Note: the PDK is modified. The flow below ran on IHP SG13G2 with a modified .lib file, in which the cells' delays, pin capacitances and power were randomly rescaled. The results are therefore not those of the original IHP SG13G2. The other PDK files (.lef, .gds, wire RC) are unchanged.

--- config.mk ---
export PLATFORM = ihp-sg13g2
export DESIGN_NAME = pulse_interval_meter
export DESIGN_NICKNAME = d
export VERILOG_FILES = /design/src/rtl/pulse_interval_meter.sv
export SDC_FILE = /design/constraint.sdc
export NUM_CORES = 1
export LEC_CHECK = 0
export BUFFER_PORTS_ARGS = -buffer_cell sg13g2_buf_2
export CAP_MARGIN = 25
export CORE_MARGIN = 17
export CORE_UTILIZATION = 50
export CTS_BUF_LIST = sg13g2_buf_16
export CTS_CLUSTER_SIZE = 4
export DETAILED_ROUTE_END_ITERATION = 7
export LIB_FILES = /design/modified/sg13g2_stdcell_typ_1p20V_25C.lib
export PLACE_DENSITY = 0.73
export SKIP_LAST_GASP = 1
export SYNTH_ARGS = -nofsm -noshare
export SYNTH_HDL_FRONTEND = slang
export SYNTH_SLANG_ARGS = --single-unit
--- constraint.sdc ---
create_clock -name clk -period 2.7 [get_ports clk]
set_input_delay 0.27 -clock clk [delete_from_list [all_inputs] [get_ports clk]]
set_output_delay 0.27 -clock clk [all_outputs]
set_load 0.005 [all_outputs]
--- src/rtl/pulse_interval_meter.sv ---
// Measures the number of clk cycles between consecutive rising edges of a synchronized pulse.
// It keeps a running edge count and offers each interval through a one-deep valid/ready register.
module pulse_interval_meter #(
  parameter int CNT_W = 16
) (
  input  logic             clk,
  input  logic             rstn,
  input  logic             pulse_in,
  input  logic             clr,
  output logic [CNT_W-1:0] interval,
  output logic             int_valid,
  input  logic             int_ready,
  output logic             ovf,
  output logic [CNT_W-1:0] pulse_cnt,
  output logic             armed
);

  typedef enum logic [0:0] {
    ST_IDLE    = 1'b0,
    ST_MEASURE = 1'b1
  } state_e;

  localparam logic [CNT_W-1:0] CNT_ZERO = {CNT_W{1'b0}};
  localparam logic [CNT_W-1:0] CNT_ONE  = {{(CNT_W-1){1'b0}}, 1'b1};
  localparam logic [CNT_W-1:0] CNT_MAX  = {CNT_W{1'b1}};

  state_e           state_q, state_d;
  logic             pulse_q;
  logic [CNT_W-1:0] cnt_q, cnt_d;
  logic [CNT_W-1:0] interval_q, interval_d;
  logic             valid_q, valid_d;
  logic             ovf_q, ovf_d;
  logic [CNT_W-1:0] pcnt_q, pcnt_d;
  logic             edge_s;
  logic             res_done_s;

  assign edge_s = pulse_in & ~pulse_q;

  // Next-state logic: clear first, then edge FSM, then the output register.
  always_comb begin
    state_d    = state_q;
    cnt_d      = cnt_q;
    interval_d = interval_q;
    valid_d    = valid_q;
    ovf_d      = ovf_q;
    pcnt_d     = pcnt_q;
    res_done_s = 1'b0;
    if (clr) begin
      state_d    = ST_IDLE;
      cnt_d      = CNT_ZERO;
      interval_d = CNT_ZERO;
      valid_d    = 1'b0;
      ovf_d      = 1'b0;
      pcnt_d     = CNT_ZERO;
    end else begin
      case (state_q)
        ST_IDLE: begin
          if (edge_s) begin
            state_d = ST_MEASURE;
            cnt_d   = CNT_ONE;
            pcnt_d  = pcnt_q + CNT_ONE;
          end else begin
            cnt_d = cnt_q;
          end
        end
        ST_MEASURE: begin
          if (edge_s) begin
            res_done_s = 1'b1;
            cnt_d      = CNT_ONE;
            pcnt_d     = pcnt_q + CNT_ONE;
          end else if (cnt_q != CNT_MAX) begin
            cnt_d = cnt_q + CNT_ONE;
          end else begin
            cnt_d = cnt_q;
          end
        end
        default: begin
          state_d = ST_IDLE;
          cnt_d   = CNT_ZERO;
        end
      endcase

      // A full register that is being drained this cycle can take the new result.
      if (res_done_s) begin
        if (!valid_q || int_ready) begin
          interval_d = cnt_q;
          valid_d    = 1'b1;
        end else begin
          ovf_d = 1'b1;
        end
      end else if (valid_q && int_ready) begin
        valid_d = 1'b0;
      end else begin
        valid_d = valid_q;
      end
    end
  end

  // State and output registers; the edge-detect delay tracks pulse_in even during clr.
  always_ff @(posedge clk or negedge rstn) begin
    if (!rstn) begin
      state_q    <= ST_IDLE;
      pulse_q    <= 1'b0;
      cnt_q      <= CNT_ZERO;
      interval_q <= CNT_ZERO;
      valid_q    <= 1'b0;
      ovf_q      <= 1'b0;
      pcnt_q     <= CNT_ZERO;
    end else begin
      state_q    <= state_d;
      pulse_q    <= pulse_in;
      cnt_q      <= cnt_d;
      interval_q <= interval_d;
      valid_q    <= valid_d;
      ovf_q      <= ovf_d;
      pcnt_q     <= pcnt_d;
    end
  end

  assign interval  = interval_q;
  assign int_valid = valid_q;
  assign ovf       = ovf_q;
  assign pulse_cnt = pcnt_q;
  assign armed     = (state_q == ST_MEASURE);

endmodule

--- ihp-sg13g2_excerpts/config.mk ---
# Excerpt of ihp-sg13g2/config.mk
# The design's config.mk overrides what is set with ?=.
export DONT_USE_CELLS += \
sg13g2_lgcp_1 \
sg13g2_sighold \
sg13g2_slgcp_1 \
sg13g2_dfrbp_2
export CORE_MARGIN ?= 17.5
export PLACE_DENSITY ?= 0.65
export MIN_ROUTING_LAYER    ?= Metal2
export MAX_ROUTING_LAYER    ?= Metal5
--- ihp-sg13g2_excerpts/tech.lef ---
# Excerpt of ihp-sg13g2/lef/sg13g2_tech.lef
LAYER Metal2
  TYPE ROUTING ;
  DIRECTION VERTICAL ;
  PITCH 0.48 ;
  WIDTH 0.20 ;
END Metal2
LAYER Metal3
  TYPE ROUTING ;
  DIRECTION HORIZONTAL ;
  PITCH 0.42 ;
  WIDTH 0.20 ;
END Metal3
LAYER Metal4
  TYPE ROUTING ;
  DIRECTION VERTICAL ;
  PITCH 0.48 ;
  WIDTH 0.20 ;
END Metal4
LAYER Metal5
  TYPE ROUTING ;
  DIRECTION HORIZONTAL ;
  PITCH 0.42 ;
  WIDTH 0.20 ;
END Metal5
# Excerpt of ihp-sg13g2/lef/sg13g2_stdcell.lef
SITE CoreSite
  CLASS CORE ;
  SIZE 0.48 BY 3.78 ;
END CoreSite
--- ihp-sg13g2_excerpts/setRC.tcl ---
# Excerpt of ihp-sg13g2/setRC.tcl
# Resistance in kohm and capacitance in pF, per um of wire. Final timing uses extracted values instead.
set_layer_rc -layer Metal2 -resistance 2.53519E-03 -capacitance 1.69121E-04
set_layer_rc -layer Metal3 -resistance 1.54329E-03 -capacitance 1.82832E-04
set_layer_rc -layer Metal4 -resistance 6.31424E-04 -capacitance 1.66454E-04
set_layer_rc -layer Metal5 -resistance 6.84051E-04 -capacitance 8.57431E-05
set_wire_rc -signal -resistance 2.07259E-03 -capacitance 1.73072E-04
set_wire_rc -clock -resistance 2.48603E-03 -capacitance 1.44812E-04
--- ihp-sg13g2_excerpts/modified/cells.lib ---
/* Modified .lib (not the original IHP SG13G2 values) */
/* An excerpt, not the whole library; the values are the modified ones that the flow read. Cells:
   for some kinds of gate, the type with the most instances after synthesis. It also covers part of
   the worst setup path after synthesis. Some of that path's arcs have their delay table, with only
   the index points near the path's slews and loads. Of an arc's conditions, only those that set its
   delay on the path are kept. Further tables are examples, with their first few index points only.
   Everything else is left out. */
/* /design/modified/sg13g2_stdcell_typ_1p20V_25C.lib (modified) */
library (sg13g2_stdcell_typ_1p20V_25C) {
  delay_model : table_lookup;
  capacitive_load_unit (1,pf);
  leakage_power_unit : "1pW";
  time_unit : "1ns";
  voltage_unit : "1V";
  nom_voltage : 1.2;
  power_lut_template (POWER_7x7ds1) {
    variable_1 : input_transition_time;
    variable_2 : total_output_net_capacitance;
  }
  lu_table_template (TIMING_DELAY_7x7ds1) {
    variable_1 : input_net_transition;
    variable_2 : total_output_net_capacitance;
  }
  power_lut_template (passive_POWER_7x1ds1) {
    variable_1 : input_transition_time;
  }
  cell (sg13g2_a21oi_1) {
    area : 9.072;
    cell_leakage_power : 241.546;
    pin (Y) {
      direction : "output";
      function : "!((A1*A2)+B1)";
      max_capacitance : 0.3;
      timing () {
        related_pin : "A1";
        timing_sense : negative_unate;
        timing_type : combinational;
        cell_rise (TIMING_DELAY_7x7ds1) {
          index_1 ("0.0186, 0.0966, 0.174");
          index_2 ("0.001, 0.0234");
          values ( \
            "0.0623906, 0.237675", \
            "0.0966216, 0.280845", \
            "0.11536, 0.317141" \
          );
        }
      }
      internal_power () {
        related_pin : "B1";
        rise_power (POWER_7x7ds1) {
          index_1 ("0.0186, 0.0966");
          index_2 ("0.001, 0.0234, 0.039");
          values ( \
            "0.00251345, 0.00301494, 0.00296867", \
            "0.00244683, 0.00273601, 0.00278984" \
          );
        }
      }
    }
    pin (A1) {
      direction : "input";
      capacitance : 0.00256183;
    }
    pin (A2) {
      direction : "input";
      capacitance : 0.00259207;
    }
    pin (B1) {
      direction : "input";
      capacitance : 0.00244655;
    }
  }
  cell (sg13g2_and3_1) {
    area : 12.7008;
    cell_leakage_power : 285.991;
    pin (X) {
      direction : "output";
      function : "(A*B*C)";
      max_capacitance : 0.3;
      timing () {
        related_pin : "A";
        timing_sense : positive_unate;
        timing_type : combinational;
        cell_rise (TIMING_DELAY_7x7ds1) {
          index_1 ("0.0186, 0.0966");
          index_2 ("0.001, 0.0234, 0.039");
          values ( \
            "0.143841, 0.264813, 0.335154", \
            "0.19472, 0.316509, 0.38731" \
          );
        }
      }
    }
    pin (A) {
      direction : "input";
      capacitance : 0.00261179;
    }
    pin (B) {
      direction : "input";
      capacitance : 0.00258984;
    }
    pin (C) {
      direction : "input";
      capacitance : 0.00259815;
    }
  }
  cell (sg13g2_buf_1) {
    area : 7.2576;
    cell_leakage_power : 270.277;
    pin (X) {
      direction : "output";
      function : "A";
      max_capacitance : 0.3;
    }
    pin (A) {
      direction : "input";
      capacitance : 0.00201442;
    }
  }
  cell (sg13g2_buf_4) {
    area : 14.5152;
    pin (X) {
      direction : "output";
      function : "A";
      max_capacitance : 1.2;
      timing () {
        related_pin : "A";
        timing_sense : positive_unate;
        timing_type : combinational;
        cell_fall (TIMING_DELAY_7x7ds1) {
          index_1 ("0.0186, 0.0966");
          index_2 ("0.001, 0.0936, 0.156");
          values ( \
            "0.0949158, 0.192502, 0.24633", \
            "0.151765, 0.250884, 0.30495" \
          );
        }
      }
    }
    pin (A) {
      direction : "input";
      capacitance : 0.00329491;
    }
  }
  cell (sg13g2_buf_8) {
    area : 23.5872;
    pin (X) {
      direction : "output";
      function : "A";
      max_capacitance : 2.4;
      timing () {
        related_pin : "A";
        timing_sense : positive_unate;
        timing_type : combinational;
        cell_rise (TIMING_DELAY_7x7ds1) {
          index_1 ("0.174, 0.3294, 0.6408");
          index_2 ("0.001, 0.1872");
          values ( \
            "0.17978, 0.295269", \
            "0.233843, 0.356116", \
            "0.308384, 0.445182" \
          );
        }
      }
    }
    pin (A) {
      direction : "input";
      capacitance : 0.00762354;
    }
  }
  cell (sg13g2_dfrbpq_1) {
    area : 48.9888;
    cell_leakage_power : 658.566;
    pin (Q) {
      direction : "output";
      function : "IQ";
      max_capacitance : 0.3;
      timing () {
        related_pin : "CLK";
        timing_sense : non_unate;
        timing_type : rising_edge;
        cell_rise (TIMING_DELAY_7x7ds1) {
          index_1 ("0.0186, 0.0966");
          index_2 ("0.001, 0.0234");
          values ( \
            "0.214147, 0.303532", \
            "0.26562, 0.355792" \
          );
        }
      }
    }
    pin (CLK) {
      direction : "input";
      capacitance : 0.00229883;
      internal_power () {
        rise_power (passive_POWER_7x1ds1) {
          index_1 ("0.0186, 0.0966, 0.174");
          values ( \
            "0.0198842, 0.0191889, 0.0192364" \
          );
        }
      }
    }
    pin (D) {
      direction : "input";
      capacitance : 0.00117828;
    }
    pin (RESET_B) {
      direction : "input";
      capacitance : 0.00422193;
    }
    ff (IQ,IQN) {
      clear : "RESET_B'";
      clocked_on : "CLK";
      next_state : "D";
    }
  }
  cell (sg13g2_inv_1) {
    area : 5.4432;
    cell_leakage_power : 98.285;
    pin (Y) {
      direction : "output";
      function : "!(A)";
      max_capacitance : 0.3;
      timing () {
        related_pin : "A";
        timing_sense : negative_unate;
        timing_type : combinational;
        cell_rise (TIMING_DELAY_7x7ds1) {
          index_1 ("0.0186, 0.0966, 0.174");
          index_2 ("0.001, 0.0234");
          values ( \
            "0.0203591, 0.0840479", \
            "0.0394351, 0.126105", \
            "0.0489647, 0.15942" \
          );
        }
      }
    }
    pin (A) {
      direction : "input";
      capacitance : 0.00226529;
    }
  }
  cell (sg13g2_mux2_1) {
    area : 18.144;
    cell_leakage_power : 381.825;
    pin (X) {
      direction : "output";
      function : "(!S*A0)+(S*A1)";
      max_capacitance : 0.3;
      timing () {
        related_pin : "S";
        timing_sense : negative_unate;
        timing_type : combinational;
        when : "(A0 * !A1)";
        cell_fall (TIMING_DELAY_7x7ds1) {
          index_1 ("0.0966, 0.174, 0.3294");
          index_2 ("0.001, 0.0234");
          values ( \
            "0.163392, 0.226097", \
            "0.183603, 0.246195", \
            "0.212593, 0.275275" \
          );
        }
      }
    }
    pin (A0) {
      direction : "input";
      capacitance : 0.00244688;
    }
    pin (A1) {
      direction : "input";
      capacitance : 0.00253846;
    }
    pin (S) {
      direction : "input";
      capacitance : 0.00444427;
    }
  }
  cell (sg13g2_nand2_1) {
    area : 7.2576;
    cell_leakage_power : 116.994;
    pin (Y) {
      direction : "output";
      function : "!(A*B)";
      max_capacitance : 0.3;
      internal_power () {
        related_pin : "B";
        rise_power (POWER_7x7ds1) {
          index_1 ("0.0186, 0.0966");
          index_2 ("0.001, 0.0234");
          values ( \
            "0.00320331, 0.00344559", \
            "0.00295279, 0.00322205" \
          );
        }
      }
    }
    pin (A) {
      direction : "input";
      capacitance : 0.00239532;
    }
    pin (B) {
      direction : "input";
      capacitance : 0.00247184;
    }
  }
  cell (sg13g2_nand3_1) {
    area : 9.072;
    pin (Y) {
      direction : "output";
      function : "!(A*B*C)";
      max_capacitance : 0.3;
      timing () {
        related_pin : "A";
        timing_sense : negative_unate;
        timing_type : combinational;
        cell_fall (TIMING_DELAY_7x7ds1) {
          index_1 ("0.0186, 0.0966, 0.174");
          index_2 ("0.001, 0.0234, 0.039");
          values ( \
            "0.0399759, 0.164021, 0.248708", \
            "0.0631727, 0.197544, 0.282713", \
            "0.0779262, 0.229619, 0.316474" \
          );
        }
      }
    }
    pin (A) {
      direction : "input";
      capacitance : 0.00239021;
    }
    pin (B) {
      direction : "input";
      capacitance : 0.00249788;
    }
    pin (C) {
      direction : "input";
      capacitance : 0.00247271;
    }
  }
  cell (sg13g2_nor2_1) {
    area : 7.2576;
    cell_leakage_power : 145.116;
    pin (Y) {
      direction : "output";
      function : "!(A+B)";
      max_capacitance : 0.3;
    }
    pin (A) {
      direction : "input";
      capacitance : 0.00294946;
    }
    pin (B) {
      direction : "input";
      capacitance : 0.00283149;
    }
  }
  cell (sg13g2_nor2b_1) {
    area : 9.072;
    pin (Y) {
      direction : "output";
      function : "!(A+!B_N)";
      max_capacitance : 0.3;
      timing () {
        related_pin : "B_N";
        timing_sense : positive_unate;
        timing_type : combinational;
        cell_rise (TIMING_DELAY_7x7ds1) {
          index_1 ("0.0186, 0.0966, 0.174");
          index_2 ("0.001, 0.0234");
          values ( \
            "0.118619, 0.335278", \
            "0.173958, 0.391025", \
            "0.209532, 0.426898" \
          );
        }
      }
    }
    pin (A) {
      direction : "input";
      capacitance : 0.00283578;
    }
    pin (B_N) {
      direction : "input";
      capacitance : 0.00219795;
    }
  }
  cell (sg13g2_nor3_1) {
    area : 9.072;
    pin (Y) {
      direction : "output";
      function : "!(A+B+C)";
      max_capacitance : 0.3;
      timing () {
        related_pin : "A";
        timing_sense : negative_unate;
        timing_type : combinational;
        cell_rise (TIMING_DELAY_7x7ds1) {
          index_1 ("0.0186, 0.0966");
          index_2 ("0.001, 0.0234");
          values ( \
            "0.126665, 0.454743", \
            "0.168861, 0.499924" \
          );
        }
      }
    }
    pin (A) {
      direction : "input";
      capacitance : 0.00292065;
    }
    pin (B) {
      direction : "input";
      capacitance : 0.00293159;
    }
    pin (C) {
      direction : "input";
      capacitance : 0.0028118;
    }
  }
  cell (sg13g2_o21ai_1) {
    area : 9.072;
    cell_leakage_power : 310.268;
    pin (Y) {
      direction : "output";
      function : "!((A1+A2)*B1)";
      max_capacitance : 0.3;
      timing () {
        related_pin : "A1";
        timing_sense : negative_unate;
        timing_type : combinational;
        cell_rise (TIMING_DELAY_7x7ds1) {
          index_1 ("0.0186, 0.0966, 0.174");
          index_2 ("0.001, 0.0234");
          values ( \
            "0.0601573, 0.201264", \
            "0.0858135, 0.230429", \
            "0.102496, 0.255389" \
          );
        }
      }
    }
    pin (A1) {
      direction : "input";
      capacitance : 0.00367499;
    }
    pin (A2) {
      direction : "input";
      capacitance : 0.00364125;
    }
    pin (B1) {
      direction : "input";
      capacitance : 0.0034985;
    }
  }
  cell (sg13g2_or3_1) {
    area : 12.7008;
    cell_leakage_power : 173.131;
    pin (X) {
      direction : "output";
      function : "(A+B+C)";
      max_capacitance : 0.3;
      timing () {
        related_pin : "A";
        timing_sense : positive_unate;
        timing_type : combinational;
        cell_rise (TIMING_DELAY_7x7ds1) {
          index_1 ("0.0186, 0.0966, 0.174");
          index_2 ("0.001, 0.0234, 0.039");
          values ( \
            "0.0910245, 0.186398, 0.248029", \
            "0.148673, 0.244603, 0.306177", \
            "0.187867, 0.285336, 0.346857" \
          );
        }
      }
    }
    pin (A) {
      direction : "input";
      capacitance : 0.00204944;
    }
    pin (B) {
      direction : "input";
      capacitance : 0.00199683;
    }
    pin (C) {
      direction : "input";
      capacitance : 0.00189843;
    }
  }
  cell (sg13g2_xnor2_1) {
    area : 14.5152;
    cell_leakage_power : 290.203;
    pin (Y) {
      direction : "output";
      function : "!(A^B)";
      max_capacitance : 0.3;
      timing () {
        related_pin : "A";
        timing_sense : non_unate;
        timing_type : combinational;
        cell_rise (TIMING_DELAY_7x7ds1) {
          index_1 ("0.0186, 0.0966, 0.174");
          index_2 ("0.001, 0.0234");
          values ( \
            "0.0587478, 0.201328", \
            "0.0884928, 0.23607", \
            "0.106971, 0.266076" \
          );
        }
      }
    }
    pin (A) {
      direction : "input";
      capacitance : 0.00539692;
    }
    pin (B) {
      direction : "input";
      capacitance : 0.00488478;
    }
  }
}
# results with the modified .lib
# Use of the excerpt's cells after synthesis
[synth_cell_usage] cell="dfrbpq_1" n=52 area_um2=2547.4
[synth_cell_usage] cell="nand2_1" n=45 area_um2=326.6
[synth_cell_usage] cell="a21oi_1" n=30 area_um2=272.2
[synth_cell_usage] cell="o21ai_1" n=17 area_um2=154.2
[synth_cell_usage] cell="nor2_1" n=14 area_um2=101.6
[synth_cell_usage] cell="nand3_1" n=13 area_um2=117.9
[synth_cell_usage] cell="buf_1" n=9 area_um2=65.3
[synth_cell_usage] cell="inv_1" n=9 area_um2=49.0
[synth_cell_usage] cell="xnor2_1" n=8 area_um2=116.1
[synth_cell_usage] cell="nor2b_1" n=8 area_um2=72.6
[synth_cell_usage] cell="or3_1" n=7 area_um2=88.9
[synth_cell_usage] cell="nor3_1" n=6 area_um2=54.4
[synth_cell_usage] cell="mux2_1" n=3 area_um2=54.4
[synth_cell_usage] cell="and3_1" n=3 area_um2=38.1
[synth_cell_usage] cell="buf_8" n=2 area_um2=47.2
[synth_cell_usage] cell="buf_4" n=1 area_um2=14.5
[synth_cell_usage] cell="types not in the excerpt (13)" n=41 area_um2=484.4
[synth_cell_usage] cell="total" n=268 area_um2=4604.9

# Cell delays on the worst setup path before layout
# OpenSTA, ideal clock, no wires.
[synth_launch] path_type="input port to flip-flop" port_arrival_ns=0.2700
[synth_path_arcs] cell="nor2b_1" arc="B_N to Y" edges="rise to rise" input_transition_ns=0.0000 load_pF=0.0174 arc_delay_ns=0.2640 t_out_ns=0.5340
[synth_path_arcs] cell="buf_8" arc="A to X" edges="rise to rise" input_transition_ns=0.2642 load_pF=0.0282 arc_delay_ns=0.2286 t_out_ns=0.7626
[synth_path_arcs] cell="nand3_1" arc="A to Y" edges="rise to fall" input_transition_ns=0.0588 load_pF=0.0032 arc_delay_ns=0.0644 t_out_ns=0.8270
[synth_path_arcs] cell="buf_4" arc="A to X" edges="fall to fall" input_transition_ns=0.0552 load_pF=0.0189 arc_delay_ns=0.1406 t_out_ns=0.9676
[synth_path_arcs] cell="nor3_1" arc="A to Y" edges="fall to rise" input_transition_ns=0.0464 load_pF=0.0045 arc_delay_ns=0.1929 t_out_ns=1.1606
[synth_path_arcs] cell="mux2_1" arc="S to X" edges="rise to fall" input_transition_ns=0.1737 load_pF=0.0012 arc_delay_ns=0.1840 t_out_ns=1.3446
[synth_path_end] arrival_time_ns=1.3446 required_ns=2.5338 path_slack_ns=1.1892

# results with the modified .lib
==> impl_results.md <==
* Top delay family on crit path: simple AND/OR/NAND/NOR gates
* Critical path class: register to register
* Syn Inst Count at 268
* Clk pin slew, worst setup/hold paths at around 0.040 ns
* Final #Nets at 331
* Hold Buf Count CTS at 0
* Clk sinks at 52
* Placed cell count at ~320
* Initial DRC count at approximately 170
* Placeable Area at 0.008666 mm2
* Avg Cell Area, Syn at 17.18 um2
* CTS Buffer Depth at 2
* Worst clock skew at 0.003684 ns
* CTS buffer count at 9
* Full die area at 0.01689 mm2
* Clk root buf: buf_16
* Max-cap viol count at 0
* Slew Limit Headroom at between 80% and 90%
* Initial core utilization at 53.14%
* Drt drc at 0
* Ys Warns at 1
* Worst Path Max Fanout at 6
* Clock latency on the worst-skew pair at about 0.26 ns
* Final setup margin at 0.8694 ns
* Largest net degree at the start of global routing at 9
* Number of port buffers at 39
* Worst Tran Pin Value at 0.4698 ns
* Vias per Instance at roughly 6
* Max-slew violation count at 0
* Yosys cell types at 29
* Crit-path slowest cell: nor3_1
* Seq/Total Area, Yosys at 55.32%
* Total GRT Usage at 6.800%
* Fin crit period at 1.831 ns
* Period utilization at between 60 and 70%
* DP Area at 0.004970 mm2
* CP startpoint: cnt_q[4]
* DR vias at between 2,000 and 2,500
* Router iterations before antenna repair at 4
* Startpoint Class: register
* Critical-path cell list: nand4_1 > nor3_1 > nor2b_1 > a221oi_1
* Max-fanout violation count at 0
* Die height at about 130 um
* Setup TNS at 0 ns
* Final setup fails at 0
* FF+latch count, synth at 52
* Finished Layout Cells at 328
* Initial antenna violation count at 0
* Chip width at ~130 um
* Worst Path Required at 2.76 ns
* Final Hold Vio Count at 0
* Post-CTS sizing at 0
* Setup Fix Bufs, Post-CTS at 0
* Max IR drop VDD at 5831 uV
* Final Instance Area at ~0.0054 mm2
* Via count of the first global-routing pass at approximately 2,100
* H-Tree Depth at 3
* Area Growth Syn to Fin at 17.26%
* Routed len/inst at 24.48 um
* Cell Pwr Density at 565.2 mW/mm2
* Hold Slack at roughly 0.16 ns
* Post-Syn Nets at 273
* Detailed Place HPWL at 6.004 mm
* Residual overflow from global routing at 0
* Setup repair after global routing missed its margin: false
* Type of the most critical hold path: input pin to register
* ANT nets after route at 0
* Hold Path Origin: pulse_in
* Peak Freq at between 500 and 600 MHz
* # IOs at 40
* Total power at 3.052 mW
* CTS tree: done
* Placer Congestion at 0.4774
* First-pass GRT wire length at ~13 mm
* Max incr delay on CP at 0.53 ns
* Antenna cells at 0
* Worst slack, placed at 0.8142 ns
* Syn Std Cell Area at approximately 0.0046 mm2
* Routed WL at 8.030 mm
* Pleak at around 380 nW
* Row count at 24
* Tap cells at 0
* Run status: finished clean
* CP Capture Type: register
* Critical path buffers and inverters at 0
* Final core utilization at 62.31%
* Arrival @ worst endpoint at between 1.5 and 2 ns
* Reg2reg start: cnt_q[4]
* Share of cells above drive strength 1 at 15.24%
-- metal layers --
layer | track usage, % | up-vias | wire [um]
Metal2 | 17.57 | 915 | 4365
Metal3 | 10.53 | 23 | 3562
Metal5 | 0 | - | 0
Metal4 | 0 | 0 | 103
Metal1 | - | 1087 | -
-- power by group --
group	switching, mW	internal, mW
sequential	0.00279	1.88
combinational	0.0276	0.0229
clock	0.198	0.918
-- registers in the layout, summed over array words and instances, names as in the netlist --
signal,flops
armed,1
cnt_q,16
int_valid,1
interval,16
ovf,1
pulse_cnt,16
pulse_q,1
-- worst paths after layout --
check	to	cells past startpoint	slack, ns
min reg2reg	interval[7]	2	0.39
max	cnt_q[9]	4	0.87
min in group asynchronous	cnt_q[14]	1	0.38
max in group asynchronous	int_valid	3	1.50
min	pulse_q	1	0.16
max reg2reg	cnt_q[9]	4	0.87
-- layout by cell type (no fill, tap or decap), drive strengths merged, types with 8 or more instances in the layout --
master / Yosys / layout
buf: 16 / 72
dfrbpq: 52 / 52
nand2: 45 / 45
a21oi: 30 / 30
o21ai: 17 / 17
nor2: 14 / 14
inv: 9 / 13
nand3: 13 / 13
nand4: 10 / 10
nor2b: 8 / 8
xnor2: 8 / 8
or3: 8 / 8
-- cell usage after synthesis --
master / count / area [um2]
dfrbpq_1: 52 / 2547
nor3_1: 6 / 54.43
and3_1: 3 / 38.10
nor4_1: 3 / 32.66
nand2b_1: 1 / 9.072
nand3_1: 13 / 117.9
buf_2: 4 / 36.29
nand3b_1: 3 / 38.10
nor2b_1: 8 / 72.58
or4_1: 2 / 29.03
a21oi_1: 30 / 272.2
or3_1: 7 / 88.91
or3_2: 1 / 14.52
buf_4: 1 / 14.52
nor4_2: 1 / 21.77
and4_1: 2 / 29.03
buf_8: 2 / 47.17
nand2_1: 45 / 326.6
xnor2_1: 8 / 116.1
or2_1: 4 / 36.29
nor2_1: 14 / 101.6
a221oi_1: 2 / 29.03
o21ai_1: 17 / 154.2
inv_1: 9 / 48.99
buf_1: 9 / 65.32
and2_1: 3 / 27.22
xor2_1: 5 / 72.58
mux2_1: 3 / 54.43
nand4_1: 10 / 108.9
-- final cells by class --
cell class / instances / area, um2
repair buffers: 63 / 528.0
multi-input cells: 191 / 1845
clock inverters: 4 / 21.77
clock buffers: 9 / 408.2
fillers: 462 / 3266
flip-flops and latches: 52 / 2547
inverters: 9 / 48.99
-- cells by family after synthesis --
| kind of cell | count (synthesis) | synth area share [%] |
|---|---|---|
| multiplexers | 3 | 1.182 |
| AND/OR/NAND/NOR | 126 | 24.90 |
| XOR/XNOR | 13 | 4.098 |
| AO/OA/AOI/OAI | 49 | 9.890 |
| flip-flops | 52 | 55.32 |
| buffers and inverters | 25 | 4.610 |
No activity file was read; power rests on OpenSTA's default activity.
